`src/rtl/hist_pass_scheduler_if.sv`:
```
// ============================================================================
// Module   : hist_pass_scheduler_if
// Brief    : Sample stream, builder write port and clear/peak handshakes.
// Revision : 1.0
// ============================================================================
`default_nettype none

interface hist_pass_scheduler_if #(
    parameter int NP = 12
);
    logic          s_valid;
    logic [NP-1:0] s_data;
    logic          s_ready;
    logic          clr_req;
    logic          clr_done;
    logic          wr_en;
    logic [NP-1:0] wr_data;
    logic [7:0]    wr_pixel;
    logic          peak_req;
    logic          peak_done;

    // Scheduler side
    modport master (
        input  s_valid, s_data, clr_done, peak_done,
        output s_ready, clr_req, wr_en, wr_data, wr_pixel, peak_req
    );

    // Sample source, RAM clear engine, builder and peak unit side
    modport slave (
        output s_valid, s_data, clr_done, peak_done,
        input  s_ready, clr_req, wr_en, wr_data, wr_pixel, peak_req
    );
endinterface

`default_nettype wire

```
`src/rtl/hist_pass_scheduler.sv`:
```
// ============================================================================
// Module   : hist_pass_scheduler
// Brief    : Sequences a coarse and a fine histogram pass per frame.
// Revision : 1.0
// ============================================================================
`default_nettype none

module hist_pass_scheduler #(
    parameter int DATA_NUM  = 4,
    parameter int PIXEL_NUM = 200,
    parameter int ACQ_NUM   = 33333,
    parameter int NP        = 12
) (
    input  wire logic              clk,
    input  wire logic              res,
    input  wire logic              start,
    input  wire logic              abort,
    hist_pass_scheduler_if.master  bus,
    output logic                   pass,
    output logic                   busy,
    output logic                   frame_done
);

    localparam int DW = (DATA_NUM > 1) ? $clog2(DATA_NUM) : 1;
    localparam logic [DW-1:0] DATA_LAST = DW'(DATA_NUM - 1);
    localparam logic [7:0]    PIX_LAST  = 8'(PIXEL_NUM - 1);
    localparam logic [19:0]   ACQ_LAST  = 20'(ACQ_NUM - 1);

    typedef enum logic [2:0] {
        IDLE   = 3'd0,
        CLR_C  = 3'd1,
        COARSE = 3'd2,
        PEAK_C = 3'd3,
        CLR_F  = 3'd4,
        FINE   = 3'd5,
        PEAK_F = 3'd6,
        DONE   = 3'd7
    } state_t;

    state_t        state;
    state_t        state_next;
    logic          pass_next;
    logic [DW-1:0] data_cnt;
    logic [7:0]    pix_cnt;
    logic [19:0]   acq_cnt;
    logic          accept;
    logic          data_wrap;
    logic          pix_wrap;
    logic          acq_wrap;
    logic          last_sample;

    // Abort also closes the handshake so the source never sees a lost sample.
    assign bus.s_ready = ((state == COARSE) || (state == FINE)) && !abort;
    assign accept      = bus.s_valid && bus.s_ready;
    assign data_wrap   = (data_cnt == DATA_LAST);
    assign pix_wrap    = (pix_cnt == PIX_LAST);
    assign acq_wrap    = (acq_cnt == ACQ_LAST);
    assign last_sample = accept && data_wrap && pix_wrap && acq_wrap;

    always_comb begin
        state_next     = state;
        pass_next      = pass;
        bus.clr_req    = 1'b0;
        bus.peak_req   = 1'b0;
        busy           = (state != IDLE);
        frame_done     = 1'b0;

        if (abort && (state != IDLE)) begin
            state_next = IDLE;
        end else begin
            case (state)
                IDLE:    if (start)         state_next = CLR_C;
                CLR_C:   if (bus.clr_done)  state_next = COARSE;
                COARSE:  if (last_sample)   state_next = PEAK_C;
                PEAK_C:  if (bus.peak_done) state_next = CLR_F;
                CLR_F:   if (bus.clr_done)  state_next = FINE;
                FINE:    if (last_sample)   state_next = PEAK_F;
                PEAK_F:  if (bus.peak_done) state_next = DONE;
                DONE:                       state_next = IDLE;
                default:                    state_next = IDLE;
            endcase
        end

        case (state_next)
            CLR_C, COARSE, PEAK_C:      pass_next = 1'b0;
            CLR_F, FINE, PEAK_F, DONE:  pass_next = 1'b1;
            default:                    pass_next = pass;
        endcase

        case (state)
            CLR_C, CLR_F:   bus.clr_req  = 1'b1;
            PEAK_C, PEAK_F: bus.peak_req = 1'b1;
            DONE:           frame_done   = !abort;
            default: ;
        endcase
    end

    always_ff @(posedge clk or posedge res) begin
        if (res) begin
            state <= IDLE;
            pass  <= 1'b0;
        end else begin
            state <= state_next;
            pass  <= pass_next;
        end
    end

    // Counters are mixed-radix: data within pixel within acquisition.
    always_ff @(posedge clk or posedge res) begin
        if (res) begin
            data_cnt <= '0;
            pix_cnt  <= '0;
            acq_cnt  <= '0;
        end else if (abort) begin
            data_cnt <= '0;
            pix_cnt  <= '0;
            acq_cnt  <= '0;
        end else if (accept) begin
            if (data_wrap) begin
                data_cnt <= '0;
                if (pix_wrap) begin
                    pix_cnt <= '0;
                    acq_cnt <= acq_wrap ? 20'd0 : acq_cnt + 20'd1;
                end else begin
                    pix_cnt <= pix_cnt + 8'd1;
                end
            end else begin
                data_cnt <= data_cnt + DW'(1);
            end
        end
    end

    always_ff @(posedge clk or posedge res) begin
        if (res) begin
            bus.wr_en    <= 1'b0;
            bus.wr_data  <= '0;
            bus.wr_pixel <= '0;
        end else begin
            bus.wr_en <= accept;
            if (accept) begin
                bus.wr_data  <= bus.s_data;
                bus.wr_pixel <= pix_cnt;
            end
        end
    end

endmodule

`default_nettype wire

```
`src/flat_wrapper.sv`:
```
// flat-port wrapper written by rule: the top's interface ports become plain ports
module hist_pass_scheduler_flat 
#(
    parameter int DATA_NUM  = 4,
    parameter int PIXEL_NUM = 200,
    parameter int ACQ_NUM   = 33333,
    parameter int NP        = 12
)
  (clk, res, start, abort, pass, busy, frame_done, bus_s_valid, bus_s_data, bus_clr_done, bus_peak_done, bus_s_ready, bus_clr_req, bus_wr_en, bus_wr_data, bus_wr_pixel, bus_peak_req);
  hist_pass_scheduler_if #(.NP(NP)) bus_i ();
  input  wire logic clk;
  input  wire logic res;
  input  wire logic start;
  input  wire logic abort;
  output logic pass;
  output logic busy;
  output logic frame_done;
  input wire logic [$bits(bus_i.s_valid)-1:0] bus_s_valid;
  input wire logic [$bits(bus_i.s_data)-1:0] bus_s_data;
  input wire logic [$bits(bus_i.clr_done)-1:0] bus_clr_done;
  input wire logic [$bits(bus_i.peak_done)-1:0] bus_peak_done;
  output wire logic [$bits(bus_i.s_ready)-1:0] bus_s_ready;
  output wire logic [$bits(bus_i.clr_req)-1:0] bus_clr_req;
  output wire logic [$bits(bus_i.wr_en)-1:0] bus_wr_en;
  output wire logic [$bits(bus_i.wr_data)-1:0] bus_wr_data;
  output wire logic [$bits(bus_i.wr_pixel)-1:0] bus_wr_pixel;
  output wire logic [$bits(bus_i.peak_req)-1:0] bus_peak_req;
  assign bus_i.s_valid = bus_s_valid;
  assign bus_i.s_data = bus_s_data;
  assign bus_i.clr_done = bus_clr_done;
  assign bus_i.peak_done = bus_peak_done;
  assign bus_s_ready = bus_i.s_ready;
  assign bus_clr_req = bus_i.clr_req;
  assign bus_wr_en = bus_i.wr_en;
  assign bus_wr_data = bus_i.wr_data;
  assign bus_wr_pixel = bus_i.wr_pixel;
  assign bus_peak_req = bus_i.peak_req;
  hist_pass_scheduler #(.DATA_NUM(DATA_NUM), .PIXEL_NUM(PIXEL_NUM), .ACQ_NUM(ACQ_NUM), .NP(NP)) u_core (.clk(clk), .res(res), .start(start), .abort(abort), .bus(bus_i), .pass(pass), .busy(busy), .frame_done(frame_done));
endmodule
```
`config.mk`:
```
export PLATFORM = ihp-sg13g2
export DESIGN_NAME = hist_pass_scheduler_flat
export DESIGN_NICKNAME = d
export VERILOG_FILES = /design/src/rtl/hist_pass_scheduler_if.sv /design/src/rtl/hist_pass_scheduler.sv /design/src/flat_wrapper.sv
export SDC_FILE = /design/constraint.sdc
export NUM_CORES = 1
export LEC_CHECK = 0
export BUFFER_PORTS_ARGS = -buffer_cell sg13g2_buf_2
export CORE_MARGIN = 20
export CORE_UTILIZATION = 51
export CTS_CLUSTER_SIZE = 5
export DETAILED_ROUTE_END_ITERATION = 8
export GPL_ROUTABILITY_DRIVEN = 0
export GPL_TIMING_DRIVEN = 1
export PLACE_DENSITY = 0.85
export SYNTH_ARGS = -nofsm -noshare
export SYNTH_HDL_FRONTEND = slang
export SYNTH_SLANG_ARGS = --single-unit
```
`constraint.sdc`:
```
create_clock -name clk -period 1.5 [get_ports clk]
set_input_delay 0.075 -clock clk [delete_from_list [all_inputs] [get_ports clk]]
set_output_delay 0.075 -clock clk [all_outputs]
set_load 0.02 [all_outputs]
```
==> run metrics, run 1 <==
Synth Cell Area=around 5000 sq um; Final period util=0.941; Critical Path AT=1520 ps; largest net degree at the start of global routing=9; flip-flop cell with the highest count after synthesis=sg13g2_dfrbpq_1; via count of the first global-routing pass=2171; Avg Cell Area, Syn=18.7 sq um; top cells by area, synth=sg13g2_dfrbpq_1 55%, sg13g2_mux2_1 8.2%, sg13g2_nor2_1 4.3%, sg13g2_xor2_1 3.3%, sg13g2_nand4_1 2.9%; CP max-delay cell=sg13g2_or4_1; top cell type by total area after synthesis=sg13g2_dfrbpq_1; DR WL/cell=between 20 and 25 um; share of synthesized cell area in and, or, nand and nor gates=0.231; maximum clock path buffer count=2; final max-slew violation count=0; Max H-tree Level=3; die span in x=138 um; share of synthesized area occupied by flip-flops and latches=0.552; buffers and inverters on the worst path=1; number of cells traversed by the worst register-to-register path=7; share of synthesized area spent on multiplexers=0.0818; total power density per cell area=between 600 and 700 nW/um^2; Pleak=approximately 250 nW; count of cell types in the netlist=29; timing-limited maximum frequency=around 0.71 GHz; Die Footprint=19000 sq um; number of setup violations in the final report=0; HPWL after detailed placement=6620 um; cell breakdown of the critical path=nor2b_1 -> a22oi_1 -> buf_2 -> or4_1 -> nor2_1 -> nand4_1 -> a21oi_1; leading cell type in the layout, fill and taps excluded=sg13g2_dfrbpq_1; final setup margin=between 80 and 90 ps; hold path cells=2; outcome=complete, no violations; Detailed Route WL=approximately 8400 um; Chip Height=between 100 and 150 um; leading cell types in the layout, fill and taps excluded=52 x sg13g2_dfrbpq_1, 51 x sg13g2_buf_2, 31 x sg13g2_buf_1, 29 x sg13g2_nor2_1, 22 x sg13g2_mux2_1; syn_nets=between 200 and 300; placeable core region=approximately 9000 sq um; number of max-fanout violations in the final report=0; n_taps=0; flops & latches, synth=55; max-cap violations=0; area share of the largest cell type after synthesis=0.552; overall global routing resource usage=0.0625; first-pass GRT wire length=13700 um; unrepaired setup endpoints after global routing=no; Top Ports=46; total number of clock tree sinks=55; required arrival time at the worst endpoint=~1600 ps; starting utilization of the core area=0.530; std cell rows=25; number of instances in the synthesized netlist=around 260; total of buffers placed on input and output ports=45; count of vias placed by the detailed router=roughly 2100; xor and xnor fraction of the mapped netlist area=0.0536; library cell used as clock root buffer=sg13g2_buf_4; CTS tree=built; area growth from synthesis to final layout=15.8%; Setup Total Neg Slack=0 ps; end-of-flow core utilization=0.614; total count of hold-check failures in the final report=0; kind of cell adding the most delay to the critical path=simple AND/OR/NAND/NOR gates; kind of start point of the critical path=flop; total congestion overflow=0; Final ANT Viol Nets=0; maximum fanout along the worst path=8; delay of the slowest critical-path stage=approximately 280 ps; number of diodes=0; final critical-path required period=about 1400 ps; Worst-Margin Slew=between 200 and 300 ps; number of warning messages in the yosys log=1; Fin Clk Skew=between 9 and 10 ps; area fraction in compound gates after synthesis=0.0524; nets=approximately 370; Num CTS Buffers=9; DRC violation count after routing=0; initial antenna violation count=0; clock slew at reported path FFs=50 ps; Worst IR Drop VDD=~4.3 mV; vias per cell=6.17; first-pass iteration count of the detailed router=4; min-delay worst type=input pin to flop; drt first-iter violations=slightly above 100; clock latency on the worst-skew pair=240 ps; relative max-transition margin=0.894; logic depth of the worst path, buffers included=7; pre-CTS setup slack=between 15 and 20 ps; share of cells above drive strength 1=0.200; critical path endpoint category=flop; critical path start-end classification=flop to flop; main combinational cell family by area after synthesis=simple AND/OR/NAND/NOR gates
==> synth_stat cells (all sizes together), types with 4 or more instances <==
| cell type | count |
|---|---|
| a21oi | 13 |
| mux2 | 22 |
| o21ai | 9 |
| nor2b | 8 |
| nand2b | 6 |
| inv | 12 |
| nand2 | 15 |
| buf | 9 |
| nor3 | 10 |
| dfrbpq | 55 |
| nor2 | 29 |
| nand4 | 13 |
| xnor2 | 7 |
| or4 | 4 |
| nand3b | 4 |
| nand3 | 12 |
| a22oi | 4 |
| nor4 | 5 |
| xor2 | 11 |
==> final cells by class <==
class                   count  area [sq um]
clock buffers               9           131
multi-input cells         185          2050
flip-flops and latches     55          2700
clock inverters             1          5.44
repair buffers             83           702
inverters                  12          65.3
fillers                   466          3560
==> layer usage <==
metal | routed length, um | global-route usage | vias up
Metal2 | 4690 | 0.164 | 970
Metal5 | 0 | 0 | -
Metal4 | 188 | 0.00196 | 0
Metal3 | 3510 | 0.0933 | 31
Metal1 | - | - | 1129
==> worst paths after layout <==
check	start	end	slack, ps
max	u_core.state[2]	u_core.acq_cnt[2]	90
min	abort	u_core.state[2]	20
max reg2reg	u_core.state[2]	u_core.acq_cnt[2]	90
min reg2reg	u_core.bus.wr_pixel[6]	u_core.bus.wr_pixel[6]	320
max in group asynchronous	res	u_core.pix_cnt[5]	870
min in group asynchronous	res	u_core.pix_cnt[1]	200
==> worst register-to-register path, stage by stage, from the launching register on <==
cell             delay (ps)
sg13g2_dfrbpq_2         230
sg13g2_nor2b_1          150
sg13g2_a22oi_1          140
sg13g2_buf_2            130
sg13g2_or4_1            280
sg13g2_nor2_1           120
sg13g2_nand4_1          130
sg13g2_a21oi_1          100
==> power breakdown <==
group / switching, mW / internal [mW]
sequential: 0.0711 / 2.24
combinational: 0.339 / 0.289
clock: 0.301 / 0.223
==> registers in the layout, indices dropped and copies added (netlist names) <==
register / count
u_core.pix_cnt: 8
u_core.data_cnt: 2
u_core.pass: 1
u_core.bus.wr_pixel: 8
u_core.bus.wr_data: 12
u_core.state: 3
u_core.bus.wr_en: 1
u_core.acq_cnt: 20
==> cell families after synthesis <==
kind of cell	count (synthesis)
and+or+nand+nor	118
DFF	55
AOI/OAI and AO/OA	27
muxes	22
buffers and inverters	21
xor gates and xnor gates	18
==> repair_timing <==
item | 4_1_cts | 5_1_grt
hold buffers | 0 | 0
resized for setup | 0 | 6
setup buffers | 0 | 4
endpoints found under the setup margin | 0 | 36
==> stage by stage <==
stage	power, mW	area, sq um	hold WS, ps	cells
after global routing	3.60	5650	13.0	345
after floorplan	2.71	4880	204	261
final	3.46	5650	20.3	345
after CTS	3.48	5610	14.2	341
after global placement	2.95	5470	263	331
after detailed placement	2.97	5470	267	331
(Power assumes the default switching activity.)
==> run 2, diff against run 1 <==
--- a/config.mk
+++ b/config.mk
@@ -12,7 +12,8 @@
 export DETAILED_ROUTE_END_ITERATION = 8
 export GPL_ROUTABILITY_DRIVEN = 0
 export GPL_TIMING_DRIVEN = 1
-export PLACE_DENSITY = 0.85
+export PLACE_DENSITY = 0.84
+export SKIP_LAST_GASP = 1
 export SYNTH_ARGS = -nofsm -noshare
 export SYNTH_HDL_FRONTEND = slang
 export SYNTH_SLANG_ARGS = --single-unit
==> run 2 against run 1 <==
Maximum frequency is 0.15% lower. Sequential power about the same. Combinational power grew 3.8%. Setup slack worse by 2.2 ps. Sequential share of layout area fell by 0.85 points. Largest cell class unchanged. Critical path type unchanged. Global-route usage increased by 0.27 points. Routed wire length increased by 5.5%.
==> run metrics, run 2 (same netlist as run 1, synthesis figures left out) <==
sequential cell area in the final layout=roughly 2700 sq um; outcome=complete, no violations; Chip Height=between 100 and 150 um; DR WL/cell=between 20 and 30 um; Max H-tree Level=3; kind of start point of the critical path=flop; hold path cells=2; flip-flop count of the largest register after layout=20; Top Ports=46; overall global routing resource usage=0.0652; Die Footprint=roughly 19000 sq um; total count of hold-check failures in the final report=0; final critical-path required period=1410 ps; library cell used as clock root buffer=sg13g2_buf_4; maximum fanout along the worst path=8; critical path endpoint category=flop; Fill cells=around 450; Worst-Margin Slew=roughly 240 ps; total congestion overflow=0; initial antenna violation count=0; clock slew at reported path FFs=roughly 50 ps; number of cells traversed by the worst register-to-register path=7; number of max-fanout violations in the final report=0; pre-CTS setup slack=approximately 72 ps; number of diodes=0; vias per cell=6.33; critical path start-end classification=flop to flop; count of vias placed by the detailed router=approximately 2200; total number of clock tree sinks=55; area taken by multi-input logic gates=between 2000 and 2500 sq um; post-route Metal2 wirelength=4850 um; DRC violation count after routing=0; share of cells above drive strength 1=0.185; first-pass GRT wire length=~14000 um; drt first-iter violations=165; required arrival time at the worst endpoint=approximately 1600 ps; Final period util=0.943; Worst IR Drop VDD=a little over 10 mV; Top Registers=u_core.acq_cnt x20, u_core.bus.wr_data x12; number of setup violations in the final report=0; largest net degree at the start of global routing=9; leading cell types in the layout, fill and taps excluded=54 x sg13g2_dfrbpq_1, 47 x sg13g2_buf_2, 37 x sg13g2_buf_1, 29 x sg13g2_nor2_1, 22 x sg13g2_mux2_1; timing-limited maximum frequency=about 0.7 GHz; first-pass iteration count of the detailed router=4; routed wire length on Metal4=approximately 280 um; Detail Route Metal3 WL=around 3700 um; standard cell area after detailed placement=5530 sq um; total of buffers placed on input and output ports=45; leading cell type in the layout, fill and taps excluded=sg13g2_dfrbpq_1; Detailed Route WL=roughly 8800 um; Critical Path AT=1530 ps; unrepaired setup endpoints after global routing=yes; relative max-transition margin=0.906; placeable core region=approximately 9000 sq um; starting utilization of the core area=0.530; HPWL after detailed placement=roughly 7000 um; CTS tree=built; via count of the first global-routing pass=about 2200; final setup margin=85.6 ps; area growth from synthesis to final layout=17.8%; post-route design area=~5700 sq um; Num CTS Buffers=9; Pleak=250 nW; n_taps=0; std cell rows=25; clock latency on the worst-skew pair=240 ps; max-cap violations=0; Final ANT Viol Nets=0; maximum clock path buffer count=2; final max-slew violation count=0; Biggest register=u_core.acq_cnt; die span in x=138 um; Fin Clk Skew=5.59 ps; total power density per cell area=approximately 610 nW/um^2; min-delay worst type=input pin to flop; nets=approximately 370
run 2: cell types whose count changed in the layout (fill, tap and decap cells not counted), sizes merged:
cell,previous run,this run
dlygate4sd3,0,2
buf,92,97
run 2: worst max-delay path, cell delays in order (launching register included):
cell,delay [ps]
sg13g2_dfrbpq_1,230
sg13g2_nand2_1,100
sg13g2_or4_1,240
sg13g2_buf_1,100
sg13g2_or4_1,270
sg13g2_nor2_1,130
sg13g2_nand4_1,140
sg13g2_a21oi_1,90
run 2: per-layer routing:
metal,global-route usage,share of wire,up-vias
Metal4,0.000981,0.031,0
Metal1,-,-,1147
Metal2,0.177,0.55,1021
Metal5,0,0,-
Metal3,0.0935,0.42,59
run 2: report_power, final:
part / switching [mW] / total (mW) / internal [mW]
sequential: 0.0686 / 2.31 / 2.24
clock: 0.295 / 0.518 / 0.223
combinational: 0.356 / 0.652 / 0.296
run 2: path summary, 6_finish.rpt:
path	endpoint	slack, ps	startpoint
max in group asynchronous	u_core.acq_cnt[18]	900	res
worst min-delay path	u_core.bus.wr_data[5]	30	bus_s_data[5]
worst max-delay path	u_core.acq_cnt[2]	90	u_core.pix_cnt[7]
worst min register to register	u_core.bus.wr_data[3]	320	u_core.bus.wr_data[3]
min in group asynchronous	u_core.acq_cnt[13]	290	res
worst max register to register	u_core.acq_cnt[2]	90	u_core.pix_cnt[7]
run 2: per-stage QoR:
stage | hold WS (ps) | instances | utilization | TNS, ps | power (mW)
floorplan | 204 | 261 | - | 0 | 2.71
global placement | 263 | 335 | 0.601 | 0 | 2.96
detailed placement | 264 | 335 | 0.601 | 0 | 2.99
CTS | 13.0 | 345 | 0.615 | 0 | 3.50
global route | 6.74 | 352 | 0.624 | -172 | 3.62
finish | 33.5 | 352 | 0.624 | 0 | 3.48
run 2: timing repair:
item	CTS	global route
endpoints found under the hold margin	0	2
setup endpoints to repair	0	7
setup buffers	0	5
resized for setup	0	2
hold buffers	0	2
run 2: cell type report:
cell class	count	share of cell area
sequential	55	0.469
multi-input combinational	185	0.356
timing repair buffer	90	0.140
clock buffer	9	0.0227
inverter	12	0.0114
clock inverter	1	0.000948
==> run 3, diff against run 2 <==
--- a/config.mk
+++ b/config.mk
@@ -7,12 +7,11 @@
 export LEC_CHECK = 0
 export BUFFER_PORTS_ARGS = -buffer_cell sg13g2_buf_2
 export CORE_MARGIN = 20
-export CORE_UTILIZATION = 51
+export CORE_UTILIZATION = 56
 export CTS_CLUSTER_SIZE = 5
 export DETAILED_ROUTE_END_ITERATION = 8
-export GPL_ROUTABILITY_DRIVEN = 0
 export GPL_TIMING_DRIVEN = 1
-export PLACE_DENSITY = 0.84
+export PLACE_DENSITY = 0.87
 export SKIP_LAST_GASP = 1
 export SYNTH_ARGS = -nofsm -noshare
 export SYNTH_HDL_FRONTEND = slang
==> constraint.sdc (replaced) <==
create_clock -name clk -period 1.52 [get_ports clk]
set_input_delay 0.076 -clock clk [delete_from_list [all_inputs] [get_ports clk]]
set_output_delay 0.076 -clock clk [all_outputs]
set_load 0.02 [all_outputs]
==> run 3 against run 2 <==
Register-to-register slack worse by 20 ps. Clock power fell by 1%. Non-clock buffer count is 9 lower. Global-route usage rose by 0.24 points. Maximum frequency shrank 2.7%. Core utilization is 7.0 points higher. Die area shrank 6.4%. Combinational power fell by 5.1%. Via count shrank 2.6%. Count of clock-buffer cells in the layout did not move. Critical path type unchanged. Critical endpoint is now u_core.acq_cnt[3].
==> run metrics, run 3 (same netlist as run 1, synthesis figures left out) <==
Sw Share=0.205; number of cells traversed by the worst register-to-register path=7; Final ANT Viol Nets=0; Num CTS Buffers=9; final max-slew violation count=0; pre-CTS setup slack=between 40 and 50 ps; area growth from synthesis to final layout=15.3%; leading cell type in the layout, fill and taps excluded=sg13g2_dfrbpq_1; cell breakdown of the critical path=nand2b_1 -> or4_1 -> nor4_2 -> buf_2 -> nand4_1 -> xnor2_1 -> nor2_1; n_taps=0; Worst IR Drop VDD=about 3.9 mV; placeable core region=8100 sq um; portion of total power attributed to the clock network=0.150; logic depth of the worst path, buffers included=7; share of cells above drive strength 1=0.187; vias per cell=6.32; total congestion overflow=0; total power density per cell area=about 610 nW/um^2; first-pass iteration count of the detailed router=4; max-cap violations=0; total of buffers placed on input and output ports=45; DR WL/cell=approximately 25 um; Critical Path AT=approximately 1600 ps; kind of start point of the critical path=flop; count of vias placed by the detailed router=2168; initial antenna violation count=0; final setup margin=approximately 67 ps; Top Registers=u_core.acq_cnt x20, u_core.bus.wr_data x12; number of diodes=0; starting utilization of the core area=0.602; total number of clock tree sinks=55; CTS tree=built; final RePlAce weighted congestion=0.517; nets=roughly 360; required arrival time at the worst endpoint=between 1500 and 2000 ps; Die Footprint=17800 sq um; buffers and inverters on the worst path=1; library cell used as clock root buffer=sg13g2_buf_4; Final period util=0.956; outcome=complete, no violations; DRC violation count after routing=0; delay of the slowest critical-path stage=between 200 and 300 ps; Tot Pwr=about 3.4 mW; Max H-tree Level=3; final hold slack=about 26 ps; std cell rows=23; hold path cells=2; share of power burned in registers=0.668; switching power summed over all nets=roughly 0.70 mW; flip-flop count of the largest register after layout=20; total count of hold-check failures in the final report=0; clock latency on the worst-skew pair=about 240 ps; Biggest register=u_core.acq_cnt; leading cell types in the layout, fill and taps excluded=54 x sg13g2_dfrbpq_1, 49 x sg13g2_buf_2, 32 x sg13g2_buf_1, 29 x sg13g2_nor2_1, 22 x sg13g2_mux2_1; standard cell area after detailed placement=between 5000 and 6000 sq um; relative max-transition margin=0.857; drt first-iter violations=slightly below 100; Chip Height=around 130 um; die span in x=about 130 um; critical path endpoint category=flop; flop2flop setup slack=70 ps; timing-limited maximum frequency=approximately 0.69 GHz; relative contribution of combinational cells to total power=0.181; clock slew at reported path FFs=50 ps; min-delay worst type=input pin to flop; first-pass GRT wire length=13500 um; Detailed Route WL=approximately 8700 um; via count of the first global-routing pass=~2200; number of max-fanout violations in the final report=0; Top Ports=46; maximum fanout along the worst path=6; post-route design area=5620 sq um; maximum clock path buffer count=2; largest net degree at the start of global routing=9; critical path start-end classification=flop to flop; CP max-delay cell=sg13g2_or4_1; kind of cell adding the most delay to the critical path=simple AND/OR/NAND/NOR gates; Post-Layout Cell Count=about 340; final critical-path required period=about 1500 ps; Worst-Margin Slew=around 360 ps; Fin Clk Skew=~6.3 ps; Placed Cells=328; Setup Total Neg Slack=0 ps; overall global routing resource usage=0.0676; internal power summed over all cells=2.71 mW; HPWL after detailed placement=~6600 um; number of setup violations in the final report=0; end-of-flow core utilization=0.694; Pleak=185 nW
## run 3: worst register-to-register path: stages (launching register included)
cell and delay (ps):
sg13g2_dfrbpq_1 260, sg13g2_nand2b_1 90, sg13g2_or4_1 270, sg13g2_nor4_2 200
sg13g2_buf_2 160, sg13g2_nand4_1 160, sg13g2_xnor2_1 140, sg13g2_nor2_1 60
## run 3: power groups by stage
stage          logic, mW  registers (mW)  clock network [mW]
2_1_floorplan      0.285            2.39                   0
3_3_place_gp       0.606            2.30                   0
3_5_place_dp       0.616            2.31                   0
4_1_cts            0.621            2.28               0.525
5_1_grt            0.662            2.29               0.565
6_report           0.619            2.28               0.513
## run 3: path summary, 6_finish.rpt
check / startpoint / end
max reg2reg: u_core.pix_cnt[0] / u_core.acq_cnt[3]
max in group asynchronous: res / u_core.bus.wr_pixel[4]
min reg2reg: u_core.bus.wr_data[5] / u_core.bus.wr_data[5]
min: bus_s_data[9] / u_core.bus.wr_data[9]
min in group asynchronous: res / u_core.pix_cnt[1]
max: u_core.pix_cnt[0] / u_core.acq_cnt[3]
## run 3: per-layer routing
layer	part of all wire	routed length [um]	vias to the layer above	global-route usage
Metal3	0.44	3800	45	0.107
Metal2	0.53	4590	1002	0.172
Metal4	0.029	255	0	0
Metal1	-	-	1121	-
Metal5	0	0	-	0
## run 3: repair_timing
item,in CTS,in global routing
hold buffers,0,0
setup endpoints to repair,0,26
gates resized for setup,0,4
setup buffers,0,5
## run 3: final cells by class
| cell class | instances | area, sq um |
|---|---|---|
| inverters | 12 | 65.3 |
| fillers | 370 | 2470 |
| clock buffers | 9 | 131 |
| repair buffers | 81 | 677 |
| flip-flops and latches | 55 | 2700 |
| multi-input cells | 185 | 2050 |
| clock inverters | 1 | 5.44 |
